**src/rtl/mem_port_arbiter_pkg.sv**
```systemverilog
// Shared definitions for the I/D memory port arbiter: state encoding,
// grant encoding, default sizing and the round-robin pick.
package mem_port_arbiter_pkg;

  typedef enum logic [1:0] {
    ST_IDLE    = 2'd0,
    ST_ACCESS  = 2'd1,
    ST_RELEASE = 2'd2
  } state_t;

  localparam logic GRANT_I = 1'b0;
  localparam logic GRANT_D = 1'b1;

  localparam int DEFAULT_DATA_W  = 32;
  localparam int DEFAULT_TIMEOUT = 255;
  localparam int CNT_W           = 8;

  // With both requesters pending, the one that did not win last time goes next.
  function automatic logic pick_grant(input logic i_pend,
                                      input logic d_pend,
                                      input logic last_grant);
    if (i_pend && d_pend) begin
      return ~last_grant;
    end else if (d_pend) begin
      return GRANT_D;
    end else begin
      return GRANT_I;
    end
  endfunction

endpackage

```
**src/rtl/mem_port_arbiter_if.sv**
```systemverilog
// Bundle of requester-side and memory-side signals around the arbiter.
// The arbiter uses the slave view; the CPU/memory environment uses the master view.
interface mem_port_arbiter_if
  import mem_port_arbiter_pkg::*;
#(
  parameter int DATA_W = DEFAULT_DATA_W
);

  logic              i_req;
  logic [DATA_W-1:0] i_addr;
  logic [DATA_W-1:0] i_rdata;
  logic              i_done;
  logic              i_busywait;

  logic              d_read;
  logic              d_write;
  logic [DATA_W-1:0] d_addr;
  logic [DATA_W-1:0] d_wdata;
  logic [DATA_W-1:0] d_rdata;
  logic              d_done;
  logic              d_busywait;

  logic              mem_read;
  logic              mem_write;
  logic [DATA_W-1:0] mem_addr;
  logic [DATA_W-1:0] mem_wdata;
  logic [DATA_W-1:0] mem_rdata;
  logic              mem_busywait;

  logic              err;

  modport slave (
    input  i_req, i_addr,
    output i_rdata, i_done, i_busywait,
    input  d_read, d_write, d_addr, d_wdata,
    output d_rdata, d_done, d_busywait,
    output mem_read, mem_write, mem_addr, mem_wdata,
    input  mem_rdata, mem_busywait,
    output err
  );

  modport master (
    output i_req, i_addr,
    input  i_rdata, i_done, i_busywait,
    output d_read, d_write, d_addr, d_wdata,
    input  d_rdata, d_done, d_busywait,
    input  mem_read, mem_write, mem_addr, mem_wdata,
    output mem_rdata, mem_busywait,
    input  err
  );

endinterface

```
**src/rtl/mux_2x1_32bits.sv**
```systemverilog
// Plain 2:1 word multiplexer; sel=0 passes in0, sel=1 passes in1.
module mux_2x1_32bits #(
  parameter int DATA_W = 32
) (
  input  logic [DATA_W-1:0] i_in0,
  input  logic [DATA_W-1:0] i_in1,
  input  logic              i_sel,
  output logic [DATA_W-1:0] o_out
);

  assign o_out = i_sel ? i_in1 : i_in0;

endmodule

```
**src/rtl/mem_port_arbiter.sv**
```systemverilog
// Shares one single-ported memory between instruction fetch (I, read-only)
// and data access (D, read/write), one transaction at a time.
module mem_port_arbiter
  import mem_port_arbiter_pkg::*;
#(
  parameter int DATA_W  = DEFAULT_DATA_W,
  parameter int TIMEOUT = DEFAULT_TIMEOUT
) (
  input logic               CLK,
  input logic               RESET_N,
  mem_port_arbiter_if.slave bus
);

  // state      | meaning
  // ST_IDLE    | no transaction; arbitrate pending requests at next edge
  // ST_ACCESS  | strobe held, waiting for mem_busywait low or timeout
  // ST_RELEASE | one quiet cycle so the requester can drop/update its request

  localparam logic [CNT_W-1:0] TIMEOUT_CNT = CNT_W'(TIMEOUT);
  localparam logic [CNT_W-1:0] CNT_MAX     = '1;

  state_t             r_state;
  logic               r_grant;
  logic               r_last_grant;
  logic               r_mem_read;
  logic               r_mem_write;
  logic               r_i_done;
  logic               r_d_done;
  logic               r_err;
  logic [CNT_W-1:0]   r_cnt;
  logic [DATA_W-1:0]  r_i_rdata;
  logic [DATA_W-1:0]  r_d_rdata;

  logic               w_i_pend;
  logic               w_d_pend;
  logic               w_next_grant;
  logic               w_d_wr_sel;
  logic               w_timeout;
  logic [CNT_W-1:0]   w_cnt_next;
  logic [DATA_W-1:0]  w_mem_addr;
  logic [DATA_W-1:0]  w_mem_wdata;

  assign w_i_pend     = bus.i_req;
  assign w_d_pend     = bus.d_read | bus.d_write;
  assign w_next_grant = pick_grant(w_i_pend, w_d_pend, r_last_grant);
  // A D request with d_write set is a write regardless of d_read.
  assign w_d_wr_sel   = (w_next_grant == GRANT_D) && bus.d_write;
  assign w_cnt_next   = (r_cnt == CNT_MAX) ? r_cnt : r_cnt + 1'b1;
  assign w_timeout    = (w_cnt_next >= TIMEOUT_CNT);

  mux_2x1_32bits #(.DATA_W(DATA_W)) u_addr_mux (
    .i_in0 (bus.i_addr),
    .i_in1 (bus.d_addr),
    .i_sel (r_grant),
    .o_out (w_mem_addr)
  );

  mux_2x1_32bits #(.DATA_W(DATA_W)) u_wdata_mux (
    .i_in0 ('0),
    .i_in1 (bus.d_wdata),
    .i_sel (r_grant),
    .o_out (w_mem_wdata)
  );

  always_ff @(posedge CLK or negedge RESET_N) begin
    if (!RESET_N) begin
      r_state      <= ST_IDLE;
      r_grant      <= GRANT_I;
      r_last_grant <= GRANT_I;
      r_mem_read   <= 1'b0;
      r_mem_write  <= 1'b0;
      r_i_done     <= 1'b0;
      r_d_done     <= 1'b0;
      r_err        <= 1'b0;
      r_cnt        <= '0;
      r_i_rdata    <= '0;
      r_d_rdata    <= '0;
    end else begin
      r_i_done <= 1'b0;
      r_d_done <= 1'b0;
      r_err    <= 1'b0;
      case (r_state)
        ST_IDLE: begin
          if (w_i_pend || w_d_pend) begin
            r_grant     <= w_next_grant;
            r_mem_write <= w_d_wr_sel;
            r_mem_read  <= ~w_d_wr_sel;
            r_state     <= ST_ACCESS;
          end
        end
        ST_ACCESS: begin
          if (bus.mem_busywait) begin
            r_cnt <= w_cnt_next;
            // Aborted grantee still becomes last_grant so a stuck access
            // cannot starve the other requester.
            if (w_timeout) begin
              r_mem_read   <= 1'b0;
              r_mem_write  <= 1'b0;
              r_err        <= 1'b1;
              r_i_done     <= (r_grant == GRANT_I);
              r_d_done     <= (r_grant == GRANT_D);
              r_last_grant <= r_grant;
              r_state      <= ST_RELEASE;
            end
          end else begin
            if (r_mem_read && (r_grant == GRANT_I)) begin
              r_i_rdata <= bus.mem_rdata;
            end
            if (r_mem_read && (r_grant == GRANT_D)) begin
              r_d_rdata <= bus.mem_rdata;
            end
            r_mem_read   <= 1'b0;
            r_mem_write  <= 1'b0;
            r_i_done     <= (r_grant == GRANT_I);
            r_d_done     <= (r_grant == GRANT_D);
            r_last_grant <= r_grant;
            r_state      <= ST_RELEASE;
          end
        end
        ST_RELEASE: begin
          r_cnt   <= '0;
          r_state <= ST_IDLE;
        end
        default: begin
          r_state <= ST_IDLE;
        end
      endcase
    end
  end

  assign bus.mem_read   = r_mem_read;
  assign bus.mem_write  = r_mem_write;
  assign bus.mem_addr   = w_mem_addr;
  assign bus.mem_wdata  = w_mem_wdata;
  assign bus.i_rdata    = r_i_rdata;
  assign bus.i_done     = r_i_done;
  assign bus.d_rdata    = r_d_rdata;
  assign bus.d_done     = r_d_done;
  assign bus.err        = r_err;
  assign bus.i_busywait = bus.i_req & ~r_i_done;
  assign bus.d_busywait = (bus.d_read | bus.d_write) & ~r_d_done;

endmodule

```
**src/flat_wrapper.sv**
```systemverilog
// flat-port wrapper written by rule: the top's interface ports become plain ports
module mem_port_arbiter_flat import mem_port_arbiter_pkg::*;
#(
  parameter int DATA_W  = DEFAULT_DATA_W,
  parameter int TIMEOUT = DEFAULT_TIMEOUT
)
  (CLK, RESET_N, bus_i_req, bus_i_addr, bus_i_rdata, bus_i_done, bus_i_busywait, bus_d_read, bus_d_write, bus_d_addr, bus_d_wdata, bus_d_rdata, bus_d_done, bus_d_busywait, bus_mem_read, bus_mem_write, bus_mem_addr, bus_mem_wdata, bus_mem_rdata, bus_mem_busywait, bus_err);
  mem_port_arbiter_if #(.DATA_W(DATA_W)) bus_i ();
  input logic CLK;
  input logic RESET_N;
  input wire logic [$bits(bus_i.i_req)-1:0] bus_i_req;
  input wire logic [$bits(bus_i.i_addr)-1:0] bus_i_addr;
  output wire logic [$bits(bus_i.i_rdata)-1:0] bus_i_rdata;
  output wire logic [$bits(bus_i.i_done)-1:0] bus_i_done;
  output wire logic [$bits(bus_i.i_busywait)-1:0] bus_i_busywait;
  input wire logic [$bits(bus_i.d_read)-1:0] bus_d_read;
  input wire logic [$bits(bus_i.d_write)-1:0] bus_d_write;
  input wire logic [$bits(bus_i.d_addr)-1:0] bus_d_addr;
  input wire logic [$bits(bus_i.d_wdata)-1:0] bus_d_wdata;
  output wire logic [$bits(bus_i.d_rdata)-1:0] bus_d_rdata;
  output wire logic [$bits(bus_i.d_done)-1:0] bus_d_done;
  output wire logic [$bits(bus_i.d_busywait)-1:0] bus_d_busywait;
  output wire logic [$bits(bus_i.mem_read)-1:0] bus_mem_read;
  output wire logic [$bits(bus_i.mem_write)-1:0] bus_mem_write;
  output wire logic [$bits(bus_i.mem_addr)-1:0] bus_mem_addr;
  output wire logic [$bits(bus_i.mem_wdata)-1:0] bus_mem_wdata;
  input wire logic [$bits(bus_i.mem_rdata)-1:0] bus_mem_rdata;
  input wire logic [$bits(bus_i.mem_busywait)-1:0] bus_mem_busywait;
  output wire logic [$bits(bus_i.err)-1:0] bus_err;
  assign bus_i.i_req = bus_i_req;
  assign bus_i.i_addr = bus_i_addr;
  assign bus_i_rdata = bus_i.i_rdata;
  assign bus_i_done = bus_i.i_done;
  assign bus_i_busywait = bus_i.i_busywait;
  assign bus_i.d_read = bus_d_read;
  assign bus_i.d_write = bus_d_write;
  assign bus_i.d_addr = bus_d_addr;
  assign bus_i.d_wdata = bus_d_wdata;
  assign bus_d_rdata = bus_i.d_rdata;
  assign bus_d_done = bus_i.d_done;
  assign bus_d_busywait = bus_i.d_busywait;
  assign bus_mem_read = bus_i.mem_read;
  assign bus_mem_write = bus_i.mem_write;
  assign bus_mem_addr = bus_i.mem_addr;
  assign bus_mem_wdata = bus_i.mem_wdata;
  assign bus_i.mem_rdata = bus_mem_rdata;
  assign bus_i.mem_busywait = bus_mem_busywait;
  assign bus_err = bus_i.err;
  mem_port_arbiter #(.DATA_W(DATA_W), .TIMEOUT(TIMEOUT)) u_core (.CLK(CLK), .RESET_N(RESET_N), .bus(bus_i));
endmodule
```
**config.mk**
```make
export PLATFORM = ihp-sg13g2
export DESIGN_NAME = mem_port_arbiter_flat
export DESIGN_NICKNAME = d
export VERILOG_FILES = /design/src/rtl/mem_port_arbiter_pkg.sv /design/src/rtl/mem_port_arbiter_if.sv /design/src/rtl/mux_2x1_32bits.sv /design/src/rtl/mem_port_arbiter.sv /design/src/flat_wrapper.sv
export SDC_FILE = /design/constraint.sdc
export NUM_CORES = 1
export LEC_CHECK = 0
export BUFFER_PORTS_ARGS = -buffer_cell sg13g2_buf_2
export CORE_MARGIN = 18
export CORE_UTILIZATION = 48
export CTS_CLUSTER_SIZE = 6
export DETAILED_ROUTE_END_ITERATION = 8
export GPL_TIMING_DRIVEN = 0
export PLACE_DENSITY = 0.87
export SYNTH_ARGS = -nofsm -noshare
export SYNTH_HDL_FRONTEND = slang
export SYNTH_SLANG_ARGS = --single-unit
```
**constraint.sdc**
```tcl
create_clock -name CLK -period 3.8 [get_ports CLK]
set_clock_uncertainty 0.15 [all_clocks]
set_input_delay 0.76 -clock CLK [delete_from_list [all_inputs] [get_ports CLK]]
set_output_delay 0.76 -clock CLK [all_outputs]
set_load 0.005 [all_outputs]
```
==> results.cfg, run 1 <==
[status]
outcome = finished with violations
violations = max-fanout violations

[global_routing]
grt.total_usage_pct = 11.7
grt_pass1_vias = 3758
gr-total-overflow = 0
grt_max_degree = 17
grt_pass1_wl_um = 30600
antenna_found_initial = 0

[synthesis]
synth_area_um2 = 6850
yosysWarnings = 1
ys_seq_area_share_pct = 57.9
yosys.area.top_type = dfrbpq_1
synth_top_area_share_pct = 57.9
ys_seq_elements = 81
synth_ff_type = dfrbpq_1
syn-num-nets = 430
netlist_top_cells_count = 97 x mux2_1, 81 x dfrbpq_1, 36 x and2_1
postSynthAreaPerCell_um2 = 23.2
yosys-top-cells-area = dfrbpq_1 58%, mux2_1 26%, and2_1 4.8%
synth_most_common_cell = mux2_1
yosysUniqueCellTypes = 23
synthCells = 296

[final_layout]
areaGrowthSynthToFinish_pct = 45.4
layout.nets = 745
drive_gt1_share_pct = 47.3
antenna_cells = 0
nFillCells = 609

[worst_setup_path]
path_depth = 7
start_kind = register
slowest_delay_ps = 210
worstSetupEndpointType = output port
cp_top_family = buffers and inverters
arrival_ps = 1450
cpMaxStageDelayCell = buf_1
critPathKind = reg -> out
critical_path_buf_inv_count = 6
cpMostUsedCell = buf_1
crit_required_ps = 2890
crit_chain = buf_2 -> buf_1 -> buf_1 -> buf_1 -> buf_1 -> and2_1 -> buf_2
crit_fanout = 8
worst_r2r_path_depth = 7

[clocking]
hold_buffers = 0
cts_buffers = 17
cts_setup_buffers = 0
clk_transition_reported_paths_ps = 30
cts_tree = built
clockBufferDepth = 2
cts-root-buf = buf_4
cts_max_level = 4
cts_resized = 0
clock-sinks = 81
insertion_delay_ps = 330

[placement]
hpwlAfterDp_um = 18400
port_buffers = 268
dp_slack_ps = 1560
place.gp.congestion = 0.526

[detailed_routing]
drc_errors = 0
drt-total-wl_um = 21500
highest_layer = Metal4
antenna_left = 0
vias_per_cell = 5.80
wl_metal3_um = 7580
first_pass_iters = 4
route.metal4.wl_um = 510
via_count = 3618
initialDrtViolationCount = 198
drt-metal2-wl_um = 13400
wl_per_cell_um = 34.4

[sta]
drv_fanout = 1
rsz0062_at_grt = false
fin_hold_ws_ps = 167
slew-limit-headroom_pct = 80.1
fmax_mhz = 424
setup_tns_ps = 0
drv_slew = 0
min_period_ps = 2360
setup_violations = 0
min_period_over_period_pct = 62.1
tightest_slew_ps = 498
hold_viol = 0
setup_ws_ps = 1440

[floorplanning]
ioPinCount = 269
taps = 0
dieArea_um2 = 24200
initial_core_util_pct = 49.1
die_width_um = 155
core-area_um2 = 13900
rows = 31
die_y_um = 155

[min_path]
hold_depth = 2
hold_class = reg -> reg

[power]
p_leak_nw = 334
ir_drop_mv = 4.37
powerDensity_nw_per_um2 = 351

[run]
maxCapViolations = 0
[kinds of logic (layout without fill, tap and decap cells)]
group                  Yosys count  after routing  synth area share, %
multiplexers                    97             97                 25.7
flip-flops                      81             81                 57.9
AND/OR/NAND/NOR                 81             81                 11.1
buffers and inverters           23            351                 3.34
AO/OA/AOI/OAI                   14             14                 1.98
[layout make-up]
type	count	area [µm²]	area share [%]
clock buffers	17	392	3.93
repair buffers	296	2630	26.4
clock inverters	15	81.6	0.820
multi-input cells	192	2660	26.7
plain buffers	17	196	1.97
inverters	6	32.7	0.328
flip-flops and latches	81	3970	39.8
[worst paths after layout]
kind | from | end | slack (ps)
min in group asynchronous | RESET_N | u_core.bus.d_rdata[23] | 790
setup reg to reg | u_core.r_state[0] | u_core.bus.i_rdata[30] | 1930
max in group asynchronous | RESET_N | u_core.bus.mem_write | 2300
setup / recovery | u_core.r_grant | bus_mem_wdata[19] | 1440
hold / removal | u_core.bus.mem_write | u_core.bus.mem_write | 170
hold reg to reg | u_core.bus.mem_write | u_core.bus.mem_write | 170
[flip-flops by register name, summed over array words and instances, names as in the netlist, 2 cells and up]
register,flops
u_core.bus.i_rdata,32
u_core.bus.d_rdata,32
u_core.r_state,2
u_core.r_cnt,8
[through the flow]
stage	power, mW	instance area [µm²]	util, %	instances
2_1_floorplan	2.30	6850	-	296
3_3_place_gp	2.87	9280	66.6	564
3_5_place_dp	2.95	9480	68.0	591
4_1_cts	3.52	9950	71.4	623
5_1_grt	3.66	9960	71.4	624
6_report	3.50	9960	71.4	624
[cells in the final DEF (no fill, tap or decap), types with 2 or more instances in the layout]
master,count
nand3_1,3
a21oi_1,7
mux2_1,97
nor2b_1,5
nor2_1,7
nand4_1,4
a22oi_1,2
and2_1,36
buf_1,37
and3_1,5
nand2_1,6
dfrbpq_1,81
buf_2,272
inv_1,21
nor3_1,10
o21ai_1,4
buf_8,20
[where the power goes]
| part | switching [mW] | internal [mW] | total, mW |
|---|---|---|---|
| clock | 0.228 | 0.329 | 0.557 |
| sequential | 0.142 | 1.67 | 1.81 |
| combinational | 0.466 | 0.666 | 1.13 |
| total | 0.836 | 2.66 | 3.50 |
[worst reg2reg max path, stage by stage (launching register included)]
cell,delay (ps)
dfrbpq_1,190
buf_8,80
buf_1,150
nand2b_2,120
nor4_2,410
buf_8,190
buf_1,230
mux2_1,230
[metal layers]
layer   vias to the layer above  global-route usage [%]
Metal2                     1766                    33.6
Metal5                        -                       0
Metal3                      108                    15.2
Metal1                     1744                       -
Metal4                        0                   0.209
No activity file was read; power rests on OpenSTA's default activity.
==> run 2: changes to the inputs <==
--- a/config.mk
+++ b/config.mk
@@ -7,11 +7,11 @@
 export LEC_CHECK = 0
 export BUFFER_PORTS_ARGS = -buffer_cell sg13g2_buf_2
 export CORE_MARGIN = 18
-export CORE_UTILIZATION = 48
+export CORE_UTILIZATION = 44
 export CTS_CLUSTER_SIZE = 6
 export DETAILED_ROUTE_END_ITERATION = 8
 export GPL_TIMING_DRIVEN = 0
-export PLACE_DENSITY = 0.87
+export PLACE_DENSITY = 0.8
 export SYNTH_ARGS = -nofsm -noshare
 export SYNTH_HDL_FRONTEND = slang
 export SYNTH_SLANG_ARGS = --single-unit
==> constraint.sdc (replaced) <==
create_clock -name CLK -period 2.3 [get_ports CLK]
set_clock_uncertainty 0.15 [all_clocks]
set_input_delay 0.46 -clock CLK [delete_from_list [all_inputs] [get_ports CLK]]
set_output_delay 0.46 -clock CLK [all_outputs]
set_load 0.005 [all_outputs]
==> run 2 against run 1 <==
Compared with the run above:
- the flow still finishes with violations (max-fanout violations)
- sequential power is 65% higher
- count of clock-buffer cells in the layout did not move
- sequential share of layout area is the same
- global-route usage decreased by 0.87 points
- die area grew 7.0%
- power is 65% higher
- non-clock buffer count unchanged
- cell count unchanged
- combinational power increased by 64%
- critical path depth stayed put
- critical endpoint unchanged
==> results.cfg, run 2 (synthesis gave the netlist of run 1 again) <==
[status]
outcome = finished with violations
violations = max-fanout violations

[clocking]
clk_transition_reported_paths_ps = 30
insertion_delay_ps = 330
cts_setup_buffers = 0
clockBufferDepth = 2
cts_tree = built
cts_resized = 0
clock-sinks = 81
cts_max_level = 4
cts_buffers = 17
hold_buffers = 0
cts-root-buf = buf_4

[worst_setup_path]
r2r_end = u_core.bus.i_rdata[21]
arrival_ps = 1450
worst_r2r_path_depth = 7
crit_fanout = 8
critPathKind = reg -> out
worstSetupEndpointType = output port
crit_required_ps = 1690
crit-reg2reg-launch = u_core.r_state[0]
r2r_setup_slack_ps = 450
start_kind = register

[final_layout]
areaGrowthSynthToFinish_pct = 45.4
fin_util_pct = 66.2
stdcell_count = 624
layout_commonest_cell = buf_2
drive_gt1_share_pct = 47.3
antenna_cells = 0
mostFrequentLayoutCells = 272 x buf_2, 97 x mux2_1, 81 x dfrbpq_1
final_area_um2 = 9960
layout.nets = 745

[floorplanning]
initial_core_util_pct = 45.6
rows = 32
die_y_um = 161
core-area_um2 = 15000
taps = 0
die_width_um = 161
dieArea_um2 = 25900
ioPinCount = 269

[sta]
setup_tns_ps = 0
setup_violations = 0
fmax_mhz = 485
slew-limit-headroom_pct = 80.8
drv_fanout = 1
rsz0062_at_grt = false
tightest_slew_ps = 482
fin_hold_ws_ps = 147
drv_slew = 0
min_period_over_period_pct = 89.6
min_period_ps = 2060
hold_viol = 0

[detailed_routing]
vias_per_cell = 5.70
via_count = 3554
antenna_left = 0
first_pass_iters = 4
drt-total-wl_um = 21300
initialDrtViolationCount = 187
wl_per_cell_um = 34.1
drc_errors = 0

[min_path]
hp-start = bus_d_write
whs_endpoint = u_core.bus.mem_read
hold_class = in -> reg
hold_depth = 2

[placement]
placedCellCount = 591
hpwlAfterDp_um = 18100
port_buffers = 268
dpl-instance-area_um2 = 9480
place.gp.congestion = 0.528

[global_routing]
antenna_found_initial = 0
grt_max_degree = 17
gr-total-overflow = 0
grt.total_usage_pct = 10.8
grt_pass1_vias = 3669
grt_pass1_wl_um = 30300

[run]
maxCapViolations = 0

[power]
powerDensity_nw_per_um2 = 578
ir_drop_mv = 7.99
p_leak_nw = 401
==> run 2: worst max-delay path, stage by stage, from the launching register on <==
cell      delay [ps]
dfrbpq_1         170
buf_2            110
buf_1            110
buf_1            210
buf_1            160
buf_1            160
and2_1           120
buf_2             80
==> run 2: per-stage QoR <==
step                      setup slack (ps)  power [mW]
after floorplan                        922        3.79
after global placement                 492        4.74
after detailed placement               378        4.85
after CTS                              309        5.79
after global routing                   132        6.02
final                                  240        5.76
==> run 2: area by class of cell <==
| cell class | count | area (µm²) |
|---|---|---|
| sequential | 81 | 3970 |
| clock inverter | 15 | 81.6 |
| multi-input combinational | 192 | 2660 |
| buffer | 17 | 196 |
| fill | 706 | 5080 |
| clock buffer | 17 | 392 |
| inverter | 6 | 32.7 |
| timing repair buffer | 296 | 2630 |
==> run 2: how the worst max path moves through the flow <==
stage | to | start | slack (ps) | depth (start not counted)
after floorplan | u_core.bus.i_rdata[10] | bus_mem_busywait | 920 | 3
after global placement | u_core.bus.d_done | RESET_N | 490 | 1
after detailed placement | u_core.bus.i_rdata[5] | bus_mem_busywait | 380 | 5
after CTS | bus_mem_wdata[12] | u_core.r_grant | 310 | 6
after global routing | bus_mem_wdata[19] | u_core.r_grant | 130 | 7
final | bus_mem_wdata[19] | u_core.r_grant | 240 | 7
==> run 2: where the power goes <==
| group | total [mW] | internal [mW] | switching, mW |
|---|---|---|---|
| clock network | 0.923 | 0.544 | 0.379 |
| registers | 2.98 | 2.76 | 0.227 |
| logic | 1.85 | 1.10 | 0.752 |
| total | 5.76 | 4.40 | 1.36 |
==> run 2: layer usage <==
| metal | track usage [%] | wire length [µm] | up-vias | part of all wire (%) |
|---|---|---|---|---|
| Metal1 | - | - | 1743 | - |
| Metal2 | 31.1 | 12900 | 1730 | 61 |
| Metal5 | 0 | 0 | - | 0 |
| Metal4 | 0.123 | 653 | 0 | 3.1 |
| Metal3 | 14.2 | 7750 | 81 | 36 |
==> run 3: changes to the inputs <==
--- a/config.mk
+++ b/config.mk
@@ -10,7 +10,7 @@
 export CORE_UTILIZATION = 44
 export CTS_CLUSTER_SIZE = 6
 export DETAILED_ROUTE_END_ITERATION = 8
-export GPL_TIMING_DRIVEN = 0
+export GPL_ROUTABILITY_DRIVEN = 0
 export PLACE_DENSITY = 0.8
 export SYNTH_ARGS = -nofsm -noshare
 export SYNTH_HDL_FRONTEND = slang
==> run 3 against run 2 <==
Compared with the run above:
- the run still ends with max-fanout violations unresolved
- count of clock-buffer cells in the layout unchanged
- sequential share of layout area is 0.47 points higher
- largest power group unchanged
- critical path depth shrank 2
- combinational power down 4%
- critical endpoint is now bus_mem_addr[27]
- wire length decreased by 3.3%
- flip-flop and latch count unchanged
- largest cell class unchanged
- cell count is 1.1% lower
==> results.cfg, run 3 (synthesis gave the netlist of run 1 again) <==
[status]
outcome = finished with violations
violations = max-fanout violations

[floorplanning]
die_width_um = 161
rows = 32
core-area_um2 = 15000
taps = 0
die_y_um = 161
ioPinCount = 269
initial_core_util_pct = 45.6
dieArea_um2 = 25900

[detailed_routing]
via_count = 3478
first_pass_iters = 4
drt-total-wl_um = 20600
vias_per_cell = 5.64
wl_per_cell_um = 33.4
antenna_left = 0
drc_errors = 0
initialDrtViolationCount = 136

[final_layout]
mostFrequentLayoutCells = 272 x buf_2, 97 x mux2_1, 81 x dfrbpq_1
areaGrowthSynthToFinish_pct = 43.7
drive_gt1_share_pct = 47.2
layout.nets = 738
fin_util_pct = 65.5
nFillCells = 736
layout_commonest_cell = buf_2
final_area_um2 = 9840
antenna_cells = 0

[global_routing]
grt_pass1_wl_um = 29700
grt_max_degree = 17
gr-total-overflow = 0
antenna_found_initial = 0
grt.total_usage_pct = 10.5
grt_pass1_vias = 3633

[sta]
min_period_over_period_pct = 84.4
setup_tns_ps = 0
slew-limit-headroom_pct = 81.1
min_period_ps = 1940
fmax_mhz = 515
tightest_slew_ps = 475
setup_violations = 0
fin_hold_ws_ps = 156
drv_fanout = 1
hold_viol = 0
drv_slew = 0
rsz0062_at_grt = false

[worst_setup_path]
crit-reg2reg-launch = u_core.r_grant
cp_top_family = buffers and inverters
critPathKind = reg -> out
crit_fanout = 8
start_kind = register
crit_required_ps = 1690
crit_chain = buf_1 -> buf_1 -> buf_2 -> mux2_1 -> buf_2
arrival_ps = 1330
critical_path_buf_inv_count = 4
slowest_delay_ps = 230
cpMaxStageDelayCell = dfrbpq_1
cp-startpoint = u_core.r_grant
worstSetupEndpointType = output port

[clocking]
clock-sinks = 81
cts-root-buf = buf_4
cts_resized = 0
insertion_delay_ps = 320
clockBufferDepth = 2
cts_tree = built
clk_transition_reported_paths_ps = 30
cts_max_level = 4
cts_buffers = 17
cts_setup_buffers = 0
hold_buffers = 0

[run]
maxCapViolations = 0

[power]
ir_drop_mv = 8.45
powerDensity_nw_per_um2 = 580
p_leak_nw = 402

[min_path]
hp-start = bus_d_write
hold_class = in -> reg

[placement]
port_buffers = 268
hpwlAfterDp_um = 17500
dpl-instance-area_um2 = 9370
run 3: changes by cell type in the layout (fill, tap and decap cells not counted), sizes merged:
cell	delta
buf	-7
run 3: per-stage QoR:
step           worst slack [ps]  total power [mW]  std cells
2_1_floorplan               922              3.79        296
3_3_place_gp                583              4.75        585
3_5_place_dp                480              4.80        585
4_1_cts                     347              5.74        617
5_1_grt                     247              5.98        617
6_report                    358              5.71        617
run 3: final timing paths:
path	slack, ps	end	depth (start not counted)
setup / recovery	360	bus_mem_addr[27]	5
setup reg to reg	730	u_core.bus.i_rdata[8]	4
min in group asynchronous	220	u_core.bus.d_rdata[18]	1
max in group asynchronous	1270	u_core.bus.d_rdata[29]	3
hold reg to reg	170	u_core.bus.d_rdata[20]	1
hold / removal	160	u_core.bus.mem_read	2
run 3: power breakdown:
group | switching [mW] | internal (mW) | total [mW]
registers | 0.247 | 2.76 | 3.00
logic | 0.705 | 1.07 | 1.78
clock network | 0.385 | 0.543 | 0.928
total | 1.34 | 4.37 | 5.71
run 3: metal layers:
metal	vias to the layer above	routed length (µm)	GRT usage, %
Metal3	67	7470	13.7
Metal5	-	0	0
Metal2	1676	12700	30.5
Metal4	0	421	0
Metal1	1735	-	-
run 3: final cells by class:
class                           count  area (µm²)  area share, %
Multi-Input combinational cell    192        2660           27.0
Inverter                            6        32.7          0.332
Timing Repair Buffer              306        2710           27.6
Sequential cell                    81        3970           40.3
Clock inverter                     15        81.6          0.829
Clock buffer                       17         392           3.98
